### src/rtl/uart_pkg.sv
// rtl/uart_pkg.sv - shared types and constants for the UART receive control path
// Purpose : strobe FSM state type, status bit map and divider floor.
// Ports   : none (package).
package uart_pkg;

   typedef enum logic [1:0] {
      ST_IDLE = 2'd0,
      ST_HALF = 2'd1,
      ST_BIT  = 2'd2
   } rx_strb_state_t;

   localparam int STAT_WIDTH     = 7;
   localparam int STAT_NOT_EMPTY = 0;
   localparam int STAT_FULL      = 1;
   localparam int STAT_TIMEOUT   = 2;
   localparam int STAT_PARITY    = 3;
   localparam int STAT_FRAME     = 4;
   localparam int STAT_OVERFLOW  = 5;
   localparam int STAT_UNDERFLOW = 6;

   // Bits 2..6 are sticky; bits 0..1 follow the FIFO flags.
   localparam logic [STAT_WIDTH-1:0] STAT_STICKY_MASK = 7'b111_1100;

   localparam int MIN_BAUD_DIV = 3;

endpackage

### src/rtl/uart_rx_ctrl_if.sv
// rtl/uart_rx_ctrl_if.sv - receiver/register-block signal bundle for uart_rx_ctrl
// Purpose : groups every non-clock/reset signal of uart_rx_ctrl.
// Ports   : none; modport slave = control block view, master = driver view
//           (receiver + register block, or testbench).
interface uart_rx_ctrl_if #(
   parameter int DIV_WIDTH     = 16,
   parameter int TIMEOUT_WIDTH = 8
);
   logic                     i_enable;
   logic [DIV_WIDTH-1:0]     i_baud_div;
   logic [TIMEOUT_WIDTH-1:0] i_timeout;
   logic                     i_rx_strb_en;
   logic                     o_rx_strb;
   logic                     i_fifo_empty;
   logic                     i_fifo_full;
   logic                     i_fifo_rd_en;
   logic                     i_parity_error;
   logic                     i_frame_error;
   logic                     i_overflow_error;
   logic                     i_underflow_error;
   logic [6:0]               i_status_clr;
   logic [6:0]               i_irq_mask;
   logic [6:0]               o_status;
   logic                     o_irq;

   modport slave (
      input  i_enable, i_baud_div, i_timeout, i_rx_strb_en,
      input  i_fifo_empty, i_fifo_full, i_fifo_rd_en,
      input  i_parity_error, i_frame_error, i_overflow_error, i_underflow_error,
      input  i_status_clr, i_irq_mask,
      output o_rx_strb, o_status, o_irq
   );

   modport master (
      output i_enable, i_baud_div, i_timeout, i_rx_strb_en,
      output i_fifo_empty, i_fifo_full, i_fifo_rd_en,
      output i_parity_error, i_frame_error, i_overflow_error, i_underflow_error,
      output i_status_clr, i_irq_mask,
      input  o_rx_strb, o_status, o_irq
   );

endinterface

### src/rtl/uart_baud_strobe.sv
// rtl/uart_baud_strobe.sv - mid-bit sample strobe generator and idle bit tick
// Purpose : IDLE/HALF/BIT FSM producing a centred sample strobe per bit while a
//           frame is requested, and a free-running bit tick while idle.
// Ports   : clk, rst (async, active-high); i_enable, i_baud_div, i_rx_strb_en in;
//           o_rx_strb (one-cycle strobe), o_bit_tick (idle bit period tick) out.
module uart_baud_strobe
   import uart_pkg::*;
#(
   parameter int DIV_WIDTH = 16
) (
   input  logic                 clk,
   input  logic                 rst,
   input  logic                 i_enable,
   input  logic [DIV_WIDTH-1:0] i_baud_div,
   input  logic                 i_rx_strb_en,
   output logic                 o_rx_strb,
   output logic                 o_bit_tick
);

   rx_strb_state_t       r_state, w_state_nxt;
   logic [DIV_WIDTH-1:0] r_cnt, w_cnt_nxt;
   logic [DIV_WIDTH-1:0] r_div, w_div_nxt;
   logic [DIV_WIDTH-1:0] w_div_live;
   logic                 w_run;

   assign w_div_live = (i_baud_div < DIV_WIDTH'(MIN_BAUD_DIV)) ? DIV_WIDTH'(MIN_BAUD_DIV)
                                                               : i_baud_div;
   assign w_run      = i_enable & i_rx_strb_en;

   always_ff @(posedge clk or posedge rst) begin
      if (rst) begin
         r_state <= ST_IDLE;
         r_cnt   <= '0;
         r_div   <= DIV_WIDTH'(MIN_BAUD_DIV);
      end else begin
         r_state <= w_state_nxt;
         r_cnt   <= w_cnt_nxt;
         r_div   <= w_div_nxt;
      end
   end

   always_comb begin
      w_state_nxt = r_state;
      w_cnt_nxt   = r_cnt;
      w_div_nxt   = r_div;
      o_rx_strb   = 1'b0;
      o_bit_tick  = 1'b0;
      case (r_state)
         ST_IDLE: begin
            if (!i_enable) begin
               w_cnt_nxt = '0;
            end else if (i_rx_strb_en) begin
               // Divider is frozen here for the whole frame.
               w_state_nxt = ST_HALF;
               w_div_nxt   = w_div_live;
               w_cnt_nxt   = w_div_live >> 1;
            end else if (r_cnt == '0) begin
               o_bit_tick = 1'b1;
               w_cnt_nxt  = w_div_live;
            end else begin
               w_cnt_nxt = r_cnt - 1'b1;
            end
         end
         ST_HALF, ST_BIT: begin
            // Strobe is gated by the live request so a dropped request never
            // produces a late strobe.
            if (!w_run) begin
               w_state_nxt = ST_IDLE;
               w_cnt_nxt   = '0;
            end else if (r_cnt == '0) begin
               o_rx_strb   = 1'b1;
               w_state_nxt = ST_BIT;
               w_cnt_nxt   = r_div;
            end else begin
               w_cnt_nxt = r_cnt - 1'b1;
            end
         end
         default: begin
            w_state_nxt = ST_IDLE;
            w_cnt_nxt   = '0;
         end
      endcase
   end

endmodule

### src/rtl/uart_rx_ctrl.sv
// rtl/uart_rx_ctrl.sv - UART receive control: sample strobe, idle timeout, status/irq
// Purpose : top of the receive control path; instantiates uart_baud_strobe and
//           holds the idle timeout counter, sticky W1C status and interrupt.
// Ports   : clk, rst (async, active-high); bus (uart_rx_ctrl_if.slave) carrying
//           enable/divider/timeout config, strobe request/strobe, FIFO flags and
//           read, error pulses, status clear, irq mask, status and irq.
module uart_rx_ctrl
   import uart_pkg::*;
#(
   parameter int DIV_WIDTH     = 16,
   parameter int TIMEOUT_WIDTH = 8
) (
   input logic           clk,
   input logic           rst,
   uart_rx_ctrl_if.slave bus
);

   logic                     w_bit_tick;
   logic [TIMEOUT_WIDTH-1:0] r_tcnt;
   logic                     w_tcnt_clr;
   logic                     w_tcnt_inc;
   logic                     w_timeout_hit;
   logic [STAT_WIDTH-1:0]    r_status;
   logic [STAT_WIDTH-1:0]    w_set;
   logic [STAT_WIDTH-1:0]    w_live;
   logic [STAT_WIDTH-1:0]    w_status_nxt;
   logic                     r_irq;

   uart_baud_strobe #(
      .DIV_WIDTH (DIV_WIDTH)
   ) u_baud_strobe (
      .clk          (clk),
      .rst          (rst),
      .i_enable     (bus.i_enable),
      .i_baud_div   (bus.i_baud_div),
      .i_rx_strb_en (bus.i_rx_strb_en),
      .o_rx_strb    (bus.o_rx_strb),
      .o_bit_tick   (w_bit_tick)
   );

   // Timeout only counts while data sits unread in the FIFO and the line is idle.
   assign w_tcnt_clr    = bus.i_fifo_empty | bus.i_rx_strb_en | bus.i_fifo_rd_en | ~bus.i_enable;
   assign w_tcnt_inc    = ~w_tcnt_clr & w_bit_tick & (r_tcnt < bus.i_timeout);
   // Fires only on the increment that lands on the threshold; saturation then
   // blocks re-firing until the counter is cleared.
   assign w_timeout_hit = w_tcnt_inc & ((r_tcnt + 1'b1) == bus.i_timeout);

   always_ff @(posedge clk or posedge rst) begin
      if (rst) begin
         r_tcnt <= '0;
      end else if (w_tcnt_clr) begin
         r_tcnt <= '0;
      end else if (w_tcnt_inc) begin
         r_tcnt <= r_tcnt + 1'b1;
      end
   end

   always_comb begin
      w_set                 = '0;
      w_set[STAT_TIMEOUT]   = w_timeout_hit;
      w_set[STAT_PARITY]    = bus.i_parity_error;
      w_set[STAT_FRAME]     = bus.i_frame_error;
      w_set[STAT_OVERFLOW]  = bus.i_overflow_error;
      w_set[STAT_UNDERFLOW] = bus.i_underflow_error;

      w_live                 = '0;
      w_live[STAT_NOT_EMPTY] = ~bus.i_fifo_empty;
      w_live[STAT_FULL]      = bus.i_fifo_full;

      // Set is ORed after the clear so a coincident set wins.
      w_status_nxt = (w_live & ~STAT_STICKY_MASK)
                   | ((w_set | (r_status & ~bus.i_status_clr)) & STAT_STICKY_MASK);
   end

   always_ff @(posedge clk or posedge rst) begin
      if (rst) begin
         r_status <= '0;
         r_irq    <= 1'b0;
      end else begin
         r_status <= w_status_nxt;
         r_irq    <= |(r_status & bus.i_irq_mask);
      end
   end

   assign bus.o_status = r_status;
   assign bus.o_irq    = r_irq;

endmodule

### src/flat_wrapper.sv
// flat-port wrapper written by rule: the top's interface ports become plain ports
module uart_rx_ctrl_flat import uart_pkg::*;
#(
   parameter int DIV_WIDTH     = 16,
   parameter int TIMEOUT_WIDTH = 8
)
  (clk, rst, bus_i_enable, bus_i_baud_div, bus_i_timeout, bus_i_rx_strb_en, bus_i_fifo_empty, bus_i_fifo_full, bus_i_fifo_rd_en, bus_i_parity_error, bus_i_frame_error, bus_i_overflow_error, bus_i_underflow_error, bus_i_status_clr, bus_i_irq_mask, bus_o_rx_strb, bus_o_status, bus_o_irq);
  uart_rx_ctrl_if #(.DIV_WIDTH(DIV_WIDTH), .TIMEOUT_WIDTH(TIMEOUT_WIDTH)) bus_i ();
  input logic clk;
  input logic rst;
  input wire logic [$bits(bus_i.i_enable)-1:0] bus_i_enable;
  input wire logic [$bits(bus_i.i_baud_div)-1:0] bus_i_baud_div;
  input wire logic [$bits(bus_i.i_timeout)-1:0] bus_i_timeout;
  input wire logic [$bits(bus_i.i_rx_strb_en)-1:0] bus_i_rx_strb_en;
  input wire logic [$bits(bus_i.i_fifo_empty)-1:0] bus_i_fifo_empty;
  input wire logic [$bits(bus_i.i_fifo_full)-1:0] bus_i_fifo_full;
  input wire logic [$bits(bus_i.i_fifo_rd_en)-1:0] bus_i_fifo_rd_en;
  input wire logic [$bits(bus_i.i_parity_error)-1:0] bus_i_parity_error;
  input wire logic [$bits(bus_i.i_frame_error)-1:0] bus_i_frame_error;
  input wire logic [$bits(bus_i.i_overflow_error)-1:0] bus_i_overflow_error;
  input wire logic [$bits(bus_i.i_underflow_error)-1:0] bus_i_underflow_error;
  input wire logic [$bits(bus_i.i_status_clr)-1:0] bus_i_status_clr;
  input wire logic [$bits(bus_i.i_irq_mask)-1:0] bus_i_irq_mask;
  output wire logic [$bits(bus_i.o_rx_strb)-1:0] bus_o_rx_strb;
  output wire logic [$bits(bus_i.o_status)-1:0] bus_o_status;
  output wire logic [$bits(bus_i.o_irq)-1:0] bus_o_irq;
  assign bus_i.i_enable = bus_i_enable;
  assign bus_i.i_baud_div = bus_i_baud_div;
  assign bus_i.i_timeout = bus_i_timeout;
  assign bus_i.i_rx_strb_en = bus_i_rx_strb_en;
  assign bus_i.i_fifo_empty = bus_i_fifo_empty;
  assign bus_i.i_fifo_full = bus_i_fifo_full;
  assign bus_i.i_fifo_rd_en = bus_i_fifo_rd_en;
  assign bus_i.i_parity_error = bus_i_parity_error;
  assign bus_i.i_frame_error = bus_i_frame_error;
  assign bus_i.i_overflow_error = bus_i_overflow_error;
  assign bus_i.i_underflow_error = bus_i_underflow_error;
  assign bus_i.i_status_clr = bus_i_status_clr;
  assign bus_i.i_irq_mask = bus_i_irq_mask;
  assign bus_o_rx_strb = bus_i.o_rx_strb;
  assign bus_o_status = bus_i.o_status;
  assign bus_o_irq = bus_i.o_irq;
  uart_rx_ctrl #(.DIV_WIDTH(DIV_WIDTH), .TIMEOUT_WIDTH(TIMEOUT_WIDTH)) u_core (.clk(clk), .rst(rst), .bus(bus_i));
endmodule
### config.mk
export PLATFORM = ihp-sg13g2
export DESIGN_NAME = uart_rx_ctrl_flat
export DESIGN_NICKNAME = d
export VERILOG_FILES = /design/src/rtl/uart_pkg.sv /design/src/rtl/uart_rx_ctrl_if.sv /design/src/rtl/uart_baud_strobe.sv /design/src/rtl/uart_rx_ctrl.sv /design/src/flat_wrapper.sv
export SDC_FILE = /design/constraint.sdc
export NUM_CORES = 1
export LEC_CHECK = 0
export BUFFER_PORTS_ARGS = -buffer_cell sg13g2_buf_4
export CORE_MARGIN = 20
export CORE_UTILIZATION = 45
export DETAILED_ROUTE_END_ITERATION = 6
export GPL_ROUTABILITY_DRIVEN = 0
export PLACE_DENSITY = 0.65
export SYNTH_ARGS = -nofsm -noshare
export SYNTH_HDL_FRONTEND = slang
export SYNTH_SLANG_ARGS = --single-unit
### constraint.sdc
create_clock -name clk -period 2.15 [get_ports clk]
set_clock_uncertainty 0.05 [all_clocks]
set_input_delay 0.5375 -clock clk [delete_from_list [all_inputs] [get_ports clk]]
set_output_delay 0.5375 -clock clk [all_outputs]
set_load 0.1 [all_outputs]
== Word-level counts from Yosys, hierarchy flattened ==
Cells that the tools add are included.

* Register bits after elaboration: 50
* Latch bits: 0
* Bits in writable memories: 0
* Bits in read-only memories: 0
* Output and inout bits: 9
* Word-level logic and storage cells: 58
* Memories: 0

* Add/sub/neg operators: 2
* Multipliers: 0
* Div/mod/pow operators: 0
* Magnitude comparators: 2
* Equal/unequal tests: 6
* Shifts and indexed selects: 0
* Mux-type cells: 20
* Bitwise operators: 15
* Reductions and logical operators: 7

{| class="wikitable"
|+ Operator list
! cell !! count
|-
| $mux 16 || 6
|-
| $pmux 16 s2 || 1
|-
| $logic_not 16->1 || 1
|-
| $lt 16x2->1 const B || 1
|-
| $mux 8 || 2
|-
| $sub 16x1->16 const B || 1
|-
| $and 7x7->7 || 2
|-
| $add 8x1->8 const B || 1
|-
| $eq 8x8->1 || 1
|-
| $lt 8x8->1 || 1
|-
| $mux 2 || 4
|-
| $not 7->7 || 1
|-
| $or 2x7->7 || 1
|-
| $or 7x7->7 || 1
|-
| $reduce_or 7->1 || 1
|-
| $mux 1 || 6
|-
| $reduce_and 3->1 || 2
|-
| $and 1x1->1 || 4
|-
| $ne 2x2->1 const B || 2
|-
| $pmux 2 s2 || 1
|-
| $ne 3x3->1 const B || 1
|-
| $not 1->1 || 3
|-
| $or 1x1->1 || 3
|-
| $eq 2x1->1 const B || 1
|-
| 4 further kinds || 4
|}

== Depth between registers and ports, before layout ==
Gate-level depths: netlist of run 1.

* Depth after elaboration: 10
* Depth in mapped cells: 10
* Mapped depth without buffers: 6

== By module ==
A second synthesis of run 1 with hierarchy kept.

* Cells, all modules: 371
* Area total of the unflattened synthesis: 5,672.8 um^2

{| class="wikitable"
|+ Modules (own cells, without submodules)
! module !! times used !! cells each !! area each (um^2) !! sequential area each (um^2)
|-
| uart_baud_strobe || 1 || 229 || 3,651.8 || 1,665.6
|-
| uart_rx_ctrl || 1 || 142 || 2,021.1 || 783.8
|}

== Worst setup path before layout of run 1 ==
No wires, ideal clock.

* Path type: reg2out
* Start point: reg u_core.u_baud_strobe.r_cnt[0]
* End point: out bus_o_rx_strb
* Arrival: 1.404 ns
* Required time: 1.562 ns
* Setup slack: 0.158 ns
* Stages on the path, launching flop included: 9
* Path buffers: 4
* Cell sequence: dfrbpq_1 or4_1 buf_4 or4_1 buf_4 or2_1 buf_2 nor2_1 buf_2

* Cells in the longest elaborated chain, start to end: 4

{| class="wikitable"
|+ Ends and longest elaborated chain
! what !! line !! RTL
|-
| start: declaration || uart_baud_strobe.sv:21 || <nowiki>logic [DIV_WIDTH-1:0] r_cnt, w_cnt_nxt;</nowiki>
|-
| start signal: assignment || uart_baud_strobe.sv:37 || <nowiki>r_cnt <= w_cnt_nxt;</nowiki>
|-
| $logic_not 16->1 || uart_baud_strobe.sv:70 || <nowiki>end else if (r_cnt == '0) begin</nowiki>
|-
| $mux 1 || uart_baud_strobe.sv:70 ||
|-
| $mux 1 || uart_baud_strobe.sv:67 || <nowiki>if (!w_run) begin</nowiki>
|-
| $mux 1 || uart_baud_strobe.sv:48 || <nowiki>case (r_state)</nowiki>
|-
| end: declaration || flat_wrapper.sv:24 || <nowiki>output wire logic [$bits(bus_i.o_rx_strb)-1:0] bus_o_rx_strb;</nowiki>
|}

Every way passes these cells.

== Worst setup path after layout of run 1 ==
Ends and elaborated chain as after synthesis.

==> run_results.csv, run 1 <==
group,metric,value,unit
outcome,status,"completed",
power,powerDensity,330,nW/um2
setup_path,cp_max_fo,5,
finish,fillers,668,
sta,fmaxAchievable,484,MHz
sta,relSlewSlack,0.859,
grt,grt_pass1_wl,18.7,mm
floorplanning,die_w,152,um
sta,period_needed,2070,ps
cts,cts_tree,"done",
floorplanning,ios,58,
synthesis,ys_ff_latch,50,
grt,grt_overflow,0,
hold_path,hold_path.class,"reg -> reg",
route,drc,0,
synthesis,synth_nets,416,
finish,final_cell_mix,"buf_4 (63), dfrbpq_1 (50), o21ai_1 (41)",
floorplanning,start_util,0.478,
grt,gr-usage-metal4,0.000197,
grt,grt_start_max_net_pins,9,
place,hpwl,9.27,mm
sta,tightest_slew,354,ps
synthesis,synth_top_area_frac,0.435,
finish,area_delta_synth_final,18.9,%
route,routed_via_density,6.61,
grt,grt_pass1_vias,3079,
finish,final_util,0.568,
synthesis,avgSynthCellArea,15.3,um2
setup_path,slowest_stage,"or4_1",
power,internal_power,1730,uW
power,p_seq_frac,0.651,
power,p_sw_frac,0.214,
route,wl_per_cell,25.7,um
place,io_buffers,55,
setup_path,crit_path_start_kind,"register",
power,vdd_drop_max,4.20,mV
synthesis,synth.distinct_cells,29,
cts,cts.path.max_buffers,2,
cts,root_buffer,"buf_4",
synthesis,synth-main-ff-cell,"dfrbpq_1",
route,dr.first_iter.drc_count,165,
setup_path,worstSetupPathType,"reg -> out",
cts,clk_pin_slew,60,ps
finish,layout_commonest_cell,"buf_4",
sta,slew_viol_final,0,
flow_run,maxCapViolCount,0,
floorplanning,die-area,23100,um2
synthesis,yosys_warnings,1,
cts,htreeDepth,3,
floorplanning,nWellTaps,0,
floorplanning,die_y,152,um
setup_path,path_common_cell,"or4_1",
synthesis,synth_seq_area_share,0.435,
synthesis,synthCells,367,
sta,hold_viol_final,0,
sta,rsz0062_at_grt,"false",
place,dp_slack,238,ps
synthesis,netlist_area,5630,um2
sta,tns,0,ps
floorplanning,rows,28,
power,clockPowerShare,0.169,
route,dr.pass1.iters,4,
route,antenna_left,0,
route,vias,2986,
sta,setup-violations-final,0,
setup_path,crit_arrival,1480,ps
grt,antenna_found_initial,0,
power,leakage,0.350,uW
setup_path,endpoint_kind,"primary output",
finish,diodes,0,
setup_path,slowest_delay,280,ps
floorplanning,core_area,11800,um2
grt,grt.total_usage,0.0691,
grt,grt_use_metal2,0.166,
finish,drive_above_1_share,0.148,
power,combPwrFrac,0.180,
finish,final_nets,497,
sta,drv_fanout,0,
sta,period_share,0.961,
setup_path,required,1560,ps
power,switchingPower,472,uW
route,drt_wl_total,11.6,mm
cts,clk_latency,240,ps
synthesis,yosys.area.top_type,"dfrbpq_1",
grt,gr-usage-metal3,0.116,
cts,hold_buffers,0,
synthesis,synth.area.top_cells,"dfrbpq_1 (44%), o21ai_1 (6.6%), mux2_1 (4.5%)",
cts,cts_buffers,9,
cts,cts.sinks,50,
grt,busiest_layer,"Metal2",
sta,setup_ws,83.8,ps
setup_path,crit_chain,"or4_1, or4_1, or2_1, nor2_1, buf_8",
==> power groups by stage <==
stage | sequential [uW] | clock (uW) | combinational, uW
2_1_floorplan | 1470 | 0 | 242
3_3_place_gp | 1450 | 0 | 390
3_5_place_dp | 1450 | 0 | 395
4_1_cts | 1440 | 387 | 398
5_1_grt | 1440 | 421 | 436
6_report | 1440 | 372 | 397
==> state kept, by name (all words and copies together) (netlist names) <==
register                      flops
u_core.u_baud_strobe.r_state      2
u_core.u_baud_strobe.r_cnt       16
u_core.bus.o_irq                  1
u_core.r_tcnt                     8
u_core.bus.o_status               7
u_core.u_baud_strobe.r_div       16
==> cell usage after synthesis, types with 5 or more instances <==
cell      number
or4_1          9
nand4_1       11
o21ai_1       41
nand2b_1      20
nor4_1         8
xnor2_1        6
nand3_1       16
buf_1         12
mux2_1        14
a21oi_1       23
dfrbpq_1      50
or2_1          8
nor2b_1       16
a21o_1         7
a22oi_1       21
nor3_1         7
inv_1         21
xor2_1        11
nand2_1       21
nor2_1        19
a221oi_1       5
==> critical path, delay by kind of cell, from the launching register on <==
kind	cells	cell delay [ps]
buffers and inverters	1	160
DFF	1	240
and+or+nand+nor	4	850
==> timing repair <==
action	in CTS	in global routing
setup buffers	0	0
resized for setup	0	1
endpoints found under the setup margin	0	1
==> routing by layer <==
layer | routed length (um) | vias up
Metal1 | - | 1533
Metal2 | 5760 | 1375
Metal3 | 5560 | 78
Metal4 | 281 | 0
Metal5 | 0 | -
==> final timing paths <==
kind | from | end | slack (ps) | cells after the start
min in group asynchronous | rst | u_core.bus.o_status[4] | 590 | 2
min | u_core.u_baud_strobe.r_div[12] | u_core.u_baud_strobe.r_div[12] | 240 | 2
min reg2reg | u_core.u_baud_strobe.r_div[12] | u_core.u_baud_strobe.r_div[12] | 240 | 2
max in group asynchronous | rst | u_core.u_baud_strobe.r_div[0] | 1010 | 4
max reg2reg | u_core.u_baud_strobe.r_cnt[0] | u_core.u_baud_strobe.r_cnt[12] | 260 | 8
max | u_core.u_baud_strobe.r_cnt[0] | bus_o_rx_strb | 80 | 5
==> layout make-up <==
class                   instances  area (um2)  area share
clock inverters                 6        32.7     0.00488
inverters                      21         114      0.0171
flip-flops and latches         50        2450       0.366
clock buffers                   9         131      0.0195
repair buffers                 86        1030       0.155
multi-input cells             280        2930       0.438
==> logic make-up (layout without fill, tap and decap cells) <==
group / Yosys count / in the layout / synth area share
and+or+nand+nor: 152 / 152 / 0.259
AOI/OAI and AO/OA: 97 / 97 / 0.172
DFF: 50 / 50 / 0.435
buffers and inverters: 37 / 122 / 0.0442
xor gates and xnor gates: 17 / 17 / 0.0438
muxes: 14 / 14 / 0.0451
==> stage by stage <==
step | hold slack [ps] | instances | power, uW | area [um2]
final | 242 | 452 | 2210 | 6690
after floorplan | 210 | 367 | 1710 | 5630
after CTS | 243 | 452 | 2220 | 6680
after detailed placement | 228 | 437 | 1850 | 6520
after global routing | 263 | 452 | 2300 | 6690
after global placement | 225 | 437 | 1840 | 6520
Note: power is estimated with default switching activity, not from simulation.
==> run 2: changes to the inputs <==
==> constraint.sdc (replaced) <==
create_clock -name clk -period 2.15 [get_ports clk]
set_clock_uncertainty 0.05 [all_clocks]
set_input_delay 0.5375 -clock clk [delete_from_list [all_inputs] [get_ports clk]]
set_output_delay 0.5375 -clock clk [all_outputs]
set_load 0.05 [all_outputs]
==> run 2 against run 1 <==
  * Critical path depth did not move
  * Non-clock buffer count is 3 higher
  * Total power about the same
  * Sequential cell count unchanged
  * Die area unchanged
  * Highest routed layer is now Metal5
  * Count of clock-buffer cells in the layout unchanged
  * Cell count grew 0.66%
  * Largest cell class unchanged
  * Critical path type unchanged
  * Worst hold slack improved by 7.6 ps
==> run_results.csv, run 2 (synthesis gave the netlist of run 1 again) <==
group,metric,value,unit
outcome,status,"completed",
grt,grt.total_usage,0.0700,
grt,antenna_found_initial,0,
cts,cts_buffers,9,
setup_path,path_common_cell,"or4_1",
route,drt_wl_total,11.6,mm
grt,grt_overflow,0,
route,dr.first_iter.drc_count,149,
finish,layout_commonest_cell,"buf_4",
hold_path,hold_path.class,"reg -> reg",
setup_path,crit_path_start_kind,"register",
power,powerDensity,328,nW/um2
sta,tightest_slew,349,ps
place,hpwl,9.10,mm
floorplanning,nWellTaps,0,
finish,fillers,651,
route,drc,0,
floorplanning,die_y,152,um
finish,largestRegisters,"u_core.u_baud_strobe.r_cnt (16), u_core.u_baud_strobe.r_div (16), u_core.r_tcnt (8)",
floorplanning,die_w,152,um
route,dr_wl_metal3,5.49,mm
cts,cts_tree,"done",
cts,root_buffer,"buf_4",
cts,cts_resized,0,
cts,cts.path.max_buffers,2,
setup_path,slowest_delay,250,ps
setup_path,worstSetupPathType,"reg -> out",
finish,final_cell_mix,"buf_4 (64), dfrbpq_1 (50), o21ai_1 (41)",
cts,hold_buffers,0,
sta,setup-violations-final,0,
sta,period_needed,1970,ps
setup_path,endpoint_kind,"primary output",
grt,grt_pass1_wl,19.1,mm
sta,drv_fanout,0,
setup_path,required,1560,ps
route,metal2_length,5.95,mm
floorplanning,core_area,11800,um2
route,antenna_left,0,
finish,diodes,0,
route,wl_per_cell,25.5,um
floorplanning,start_util,0.478,
sta,setup_ws,176,ps
route,dr.pass1.iters,4,
route,wl_metal4,118,um
route,routed_via_density,6.51,
place,dp_slack,251,ps
power,vdd_drop_max,3.70,mV
sta,tns,0,ps
cts,clk_latency,240,ps
grt,grt_start_max_net_pins,9,
place,io_buffers,55,
setup_path,crit_chain,"or4_1, or4_1, or2_1, nor2_1, buf_4",
floorplanning,die-area,23100,um2
sta,period_share,0.918,
finish,final_nets,500,
cts,htreeDepth,3,
cts,cts.sinks,50,
setup_path,cp_max_fo,5,
setup_path,crit_arrival,1390,ps
cts,postCtsSetupRepairBufs,0,
route,vias,2960,
power,leakage,0.355,uW
sta,fmaxAchievable,506,MHz
route,highest_layer,"Metal5",
floorplanning,rows,28,
sta,slew_viol_final,0,
floorplanning,ios,58,
flow_run,maxCapViolCount,0,
grt,grt_pass1_vias,3106,
finish,final_util,0.570,
finish,area_delta_synth_final,19.4,%
sta,relSlewSlack,0.861,
sta,rsz0062_at_grt,"false",
setup_path,slowest_stage,"or4_1",
sta,hold_viol_final,0,
finish,drive_above_1_share,0.147,
cts,clk_pin_slew,60,ps
[run 2: cell types whose count changed in the layout (fill, tap and decap cells not counted), sizes merged]
cell,previous run,this run
buf,95,98
[run 2: stage by stage]
step	area (um2)	hold slack, ps	power, uW	std cells
2_1_floorplan	5630	210	1690	367
3_3_place_gp	6560	223	1830	440
3_5_place_dp	6560	237	1840	440
4_1_cts	6720	252	2220	455
5_1_grt	6720	268	2300	455
6_report	6720	250	2200	455
[run 2: final cells by class]
| cell class | count | area, um2 | area share |
|---|---|---|---|
| flip-flops and latches | 50 | 2450 | 0.364 |
| multi-input cells | 280 | 2930 | 0.436 |
| clock buffers | 9 | 131 | 0.0194 |
| inverters | 21 | 114 | 0.0170 |
| clock inverters | 6 | 32.7 | 0.00486 |
| repair buffers | 89 | 1060 | 0.158 |
[run 2: worst max-delay path: cells and delay by family, from the launching register on]
family	cells	cell delay [ps]
buffers and inverters	1	170
flip-flops	1	240
AND/OR/NAND/NOR	4	740
[run 2: worst paths after layout]
| kind | from | end | slack [ps] | depth (start not counted) |
|---|---|---|---|---|
| max | u_core.u_baud_strobe.r_cnt[0] | bus_o_rx_strb | 180 | 5 |
| min | u_core.u_baud_strobe.r_div[1] | u_core.u_baud_strobe.r_div[1] | 250 | 2 |
| max reg2reg | u_core.u_baud_strobe.r_cnt[0] | u_core.u_baud_strobe.r_cnt[4] | 320 | 9 |
| min reg2reg | u_core.u_baud_strobe.r_div[1] | u_core.u_baud_strobe.r_div[1] | 250 | 2 |
| max in group asynchronous | rst | u_core.u_baud_strobe.r_div[1] | 1000 | 4 |
| min in group asynchronous | rst | u_core.u_baud_strobe.r_cnt[4] | 580 | 2 |
[run 2: routing by layer]
metal | global-route usage | vias to the layer above
Metal4 | 0 | 8
Metal1 | - | 1530
Metal5 | 0 | -
Metal3 | 0.119 | 45
Metal2 | 0.167 | 1377
[run 2: where the power goes]
group / switching, uW / internal [uW] / total [uW]
sequential: 52.9 / 1390 / 1440
clock: 219 / 163 / 383
combinational: 197 / 186 / 384
total: 469 / 1730 / 2200
==> run 3: changes to the inputs <==
--- a/config.mk
+++ b/config.mk
@@ -5,6 +5,7 @@
 export SDC_FILE = /design/constraint.sdc
 export NUM_CORES = 1
 export LEC_CHECK = 0
+export ABC_AREA = 1
 export BUFFER_PORTS_ARGS = -buffer_cell sg13g2_buf_4
 export CORE_MARGIN = 20
 export CORE_UTILIZATION = 45
==> run 3 against run 2 <==
  * The run now ends with negative setup slack unresolved
  * Cell count up 25%
  * Final area up 4.7%
  * Clock power down 4%
  * Setup slack worse by 250 ps
  * Worst hold slack better by 6.9 ps
  * Sequential power about the same
  * Critical path type unchanged
  * Highest routed layer is now Metal4
==> run_results.csv, run 3 <==
group,metric,value,unit
hold_path,hold_path.class,"reg -> reg",
sta,hold_ws,257,ps
hold_path,min_to,"u_core.u_baud_strobe.r_div[0]",
synthesis,ys_top_cells_by_count,"nand2_1 (136), inv_1 (77), dfrbpq_1 (50)",
setup_path,reg2reg_to,"u_core.u_baud_strobe.r_cnt[1]",
route,metal2_length,6.75,mm
synthesis,synthCells,460,
synthesis,synth_top_area_frac,0.425,
synthesis,synth.area.top_cells,"dfrbpq_1 (42%), nand2_1 (17%), inv_1 (7.3%)",
grt,grt_pass1_wl,18.8,mm
synthesis,netlist_area,5770,um2
place,dp_slack,174,ps
setup_path,slowest_stage,"dfrbpq_2",
setup_path,cp_max_fo,3,
sta,period_share,1.03,
power,vdd_drop_max,4.17,mV
route,dr_wl_metal3,4.28,mm
sta,period_needed,2220,ps
floorplanning,die-area,23500,um2
finish,diodes,0,
sta,slew_viol_final,0,
cts,hold_buffers,0,
floorplanning,die_w,153,um
synthesis,avgSynthCellArea,12.5,um2
setup_path,crit_buf_inv,4,
setup_path,path_depth,11,
sta,tightest_slew,246,ps
sta,rsz0062_at_grt,"true",
hold_path,holdCritStartpoint,"u_core.u_baud_strobe.r_div[0]",
finish,final_nets,614,
grt,antenna_found_initial,0,
sta,hold_viol_final,0,
outcome,status,"complete, but fails checks",
floorplanning,die_y,153,um
route,routed_via_density,5.45,
sta,drv_fanout,0,
power,powerDensity,306,nW/um2
synthesis,synth.distinct_cells,25,
cts,cts.sinks,50,
synthesis,synth-main-ff-cell,"dfrbpq_1",
setup_path,crit_arrival,1640,ps
route,wl_per_cell,20.1,um
synthesis,yosys.area.top_type,"dfrbpq_1",
route,dr.first_iter.drc_count,149,
setup_path,crit_family,"simple AND/OR/NAND/NOR gates",
grt,grt_start_max_net_pins,9,
floorplanning,start_util,0.467,
place,io_buffers,55,
synthesis,synth_nets,509,
finish,largestRegisters,"u_core.u_baud_strobe.r_cnt (16), u_core.u_baud_strobe.r_div (16), u_core.r_tcnt (8)",
floorplanning,core_area,12400,um2
setup_path,worstSetupPathType,"reg -> out",
synthesis,yosys_warnings,1,
synthesis,synth.most_common_cell,"nand2_1",
flow_run,maxCapViolCount,0,
setup_path,required,1560,ps
floorplanning,ios,58,
setup_path,worstRegToRegCells,16,
route,antenna_left,0,
setup_path,r2r-start,"u_core.u_baud_strobe.r_cnt[0]",
hold_path,min_path_cells,2,
finish,layout_commonest_cell,"nand2_1",
cts,htreeDepth,3,
route,drc,0,
floorplanning,rows,29,
grt,grt_pass1_vias,3073,
grt,grt.total_usage,0.0698,
finish,drive_above_1_share,0.148,
outcome,failed_checks,"negative setup slack",
cts,cts_buffers,9,
sta,tns,-73.6,ps
synthesis,synth_seq_area_share,0.425,
route,wl_metal4,407,um
sta,relSlewSlack,0.902,
cts,clk_latency,230,ps
route,highest_layer,"Metal4",
place,hpwl,9.26,mm
cts,root_buffer,"buf_4",
finish,area_delta_synth_final,21.9,%
sta,setup-violations-final,1,
cts,clk_pin_slew,50,ps
cts,cts.path.max_buffers,2,
setup_path,crit_chain,"nor2_2, nand4_1, buf_2, nor3_2, nand4_1, buf_2, buf_2, nor3_2, nand4_1, nor2_2, buf_8",
grt,grt_overflow,0,
route,vias,3103,
sta,setup_ws,-73.6,ps
cts,cts_tree,"done",
setup_path,slowest_delay,200,ps
setup_path,crit_path_start_kind,"register",
route,dr.pass1.iters,4,
setup_path,ff2ff_setup_slack,190,ps
power,leakage,0.362,uW
synthesis,ys_ff_latch,50,
finish,final_cell_mix,"nand2_1 (136), inv_1 (83), buf_4 (65)",
setup_path,endpoint_kind,"primary output",
route,drt_wl_total,11.4,mm
floorplanning,nWellTaps,0,
sta,fmaxAchievable,450,MHz
-- run 3: changes by cell type after synthesis, moves of 8 or more --
| cell | previous run | this run |
|---|---|---|
| or2_1 | 8 | 0 |
| nand2b_1 | 20 | 9 |
| inv_1 | 21 | 77 |
| or4_1 | 9 | 0 |
| nor3_1 | 7 | 21 |
| xor2_1 | 11 | 1 |
| mux2_1 | 14 | 0 |
| nand2_1 | 21 | 136 |
| o21ai_1 | 41 | 23 |
-- run 3: kinds of logic after synthesis --
family,share of synthesized area
and+or+nand+nor,0.334
AOI/OAI and AO/OA,0.112
xor gates and xnor gates,0.0327
DFF,0.425
buffers and inverters,0.0966
-- run 3: worst reg2reg max path, stage by stage (launching register included) --
cell,delay [ps]
dfrbpq_2,200
nor2_2,70
nand4_1,120
buf_2,110
nor3_2,100
nand4_1,110
buf_2,110
buf_2,80
nor3_2,80
nand4_1,190
buf_1,120
buf_2,100
buf_4,100
buf_1,120
nand2_1,50
nor2b_1,90
nand2_1,50
-- run 3: final cells by class --
type / instances / area, um2
clock inverters: 6 / 32.7
inverters: 77 / 419
clock buffers: 9 / 131
repair buffers: 109 / 1230
flip-flops and latches: 50 / 2450
fillers: 737 / 5330
multi-input cells: 318 / 2770
-- run 3: per-layer routing --
layer,track usage,vias up
Metal4,0,0
Metal2,0.197,1330
Metal5,0,-
Metal3,0.0947,71
Metal1,-,1702
-- run 3: through the flow --
step	util	power, uW	cells	area, um2
6_report	0.569	2150	569	7030
5_1_grt	0.569	2260	569	7030
4_1_cts	0.568	2160	571	7020
3_5_place_dp	0.543	1780	539	6720
3_3_place_gp	0.543	1770	539	6720
2_1_floorplan	-	1650	460	5770
-- run 3: report_power, final --
| group | internal, uW | switching, uW |
|---|---|---|
| logic | 167 | 204 |
| clock network | 163 | 203 |
| registers | 1380 | 33.0 |
-- run 3: how the worst max path moves through the flow --
stage                     slack, ps                        endpoint                     startpoint
after global placement          210   u_core.u_baud_strobe.r_cnt[9]  u_core.u_baud_strobe.r_cnt[0]
after detailed placement        170  u_core.u_baud_strobe.r_cnt[13]  u_core.u_baud_strobe.r_cnt[0]
after floorplan                 120                   bus_o_rx_strb                   bus_i_enable
after CTS                        20                   bus_o_rx_strb  u_core.u_baud_strobe.r_cnt[0]
after global routing           -250                   bus_o_rx_strb  u_core.u_baud_strobe.r_cnt[0]
final                           -70                   bus_o_rx_strb  u_core.u_baud_strobe.r_cnt[0]
-- run 3: what timing repair did --
action,in CTS,in global routing
cloned,0,0
endpoints found under the setup margin,1,7
pin swaps,3,7
resized for setup,2,10
setup buffers,17,4
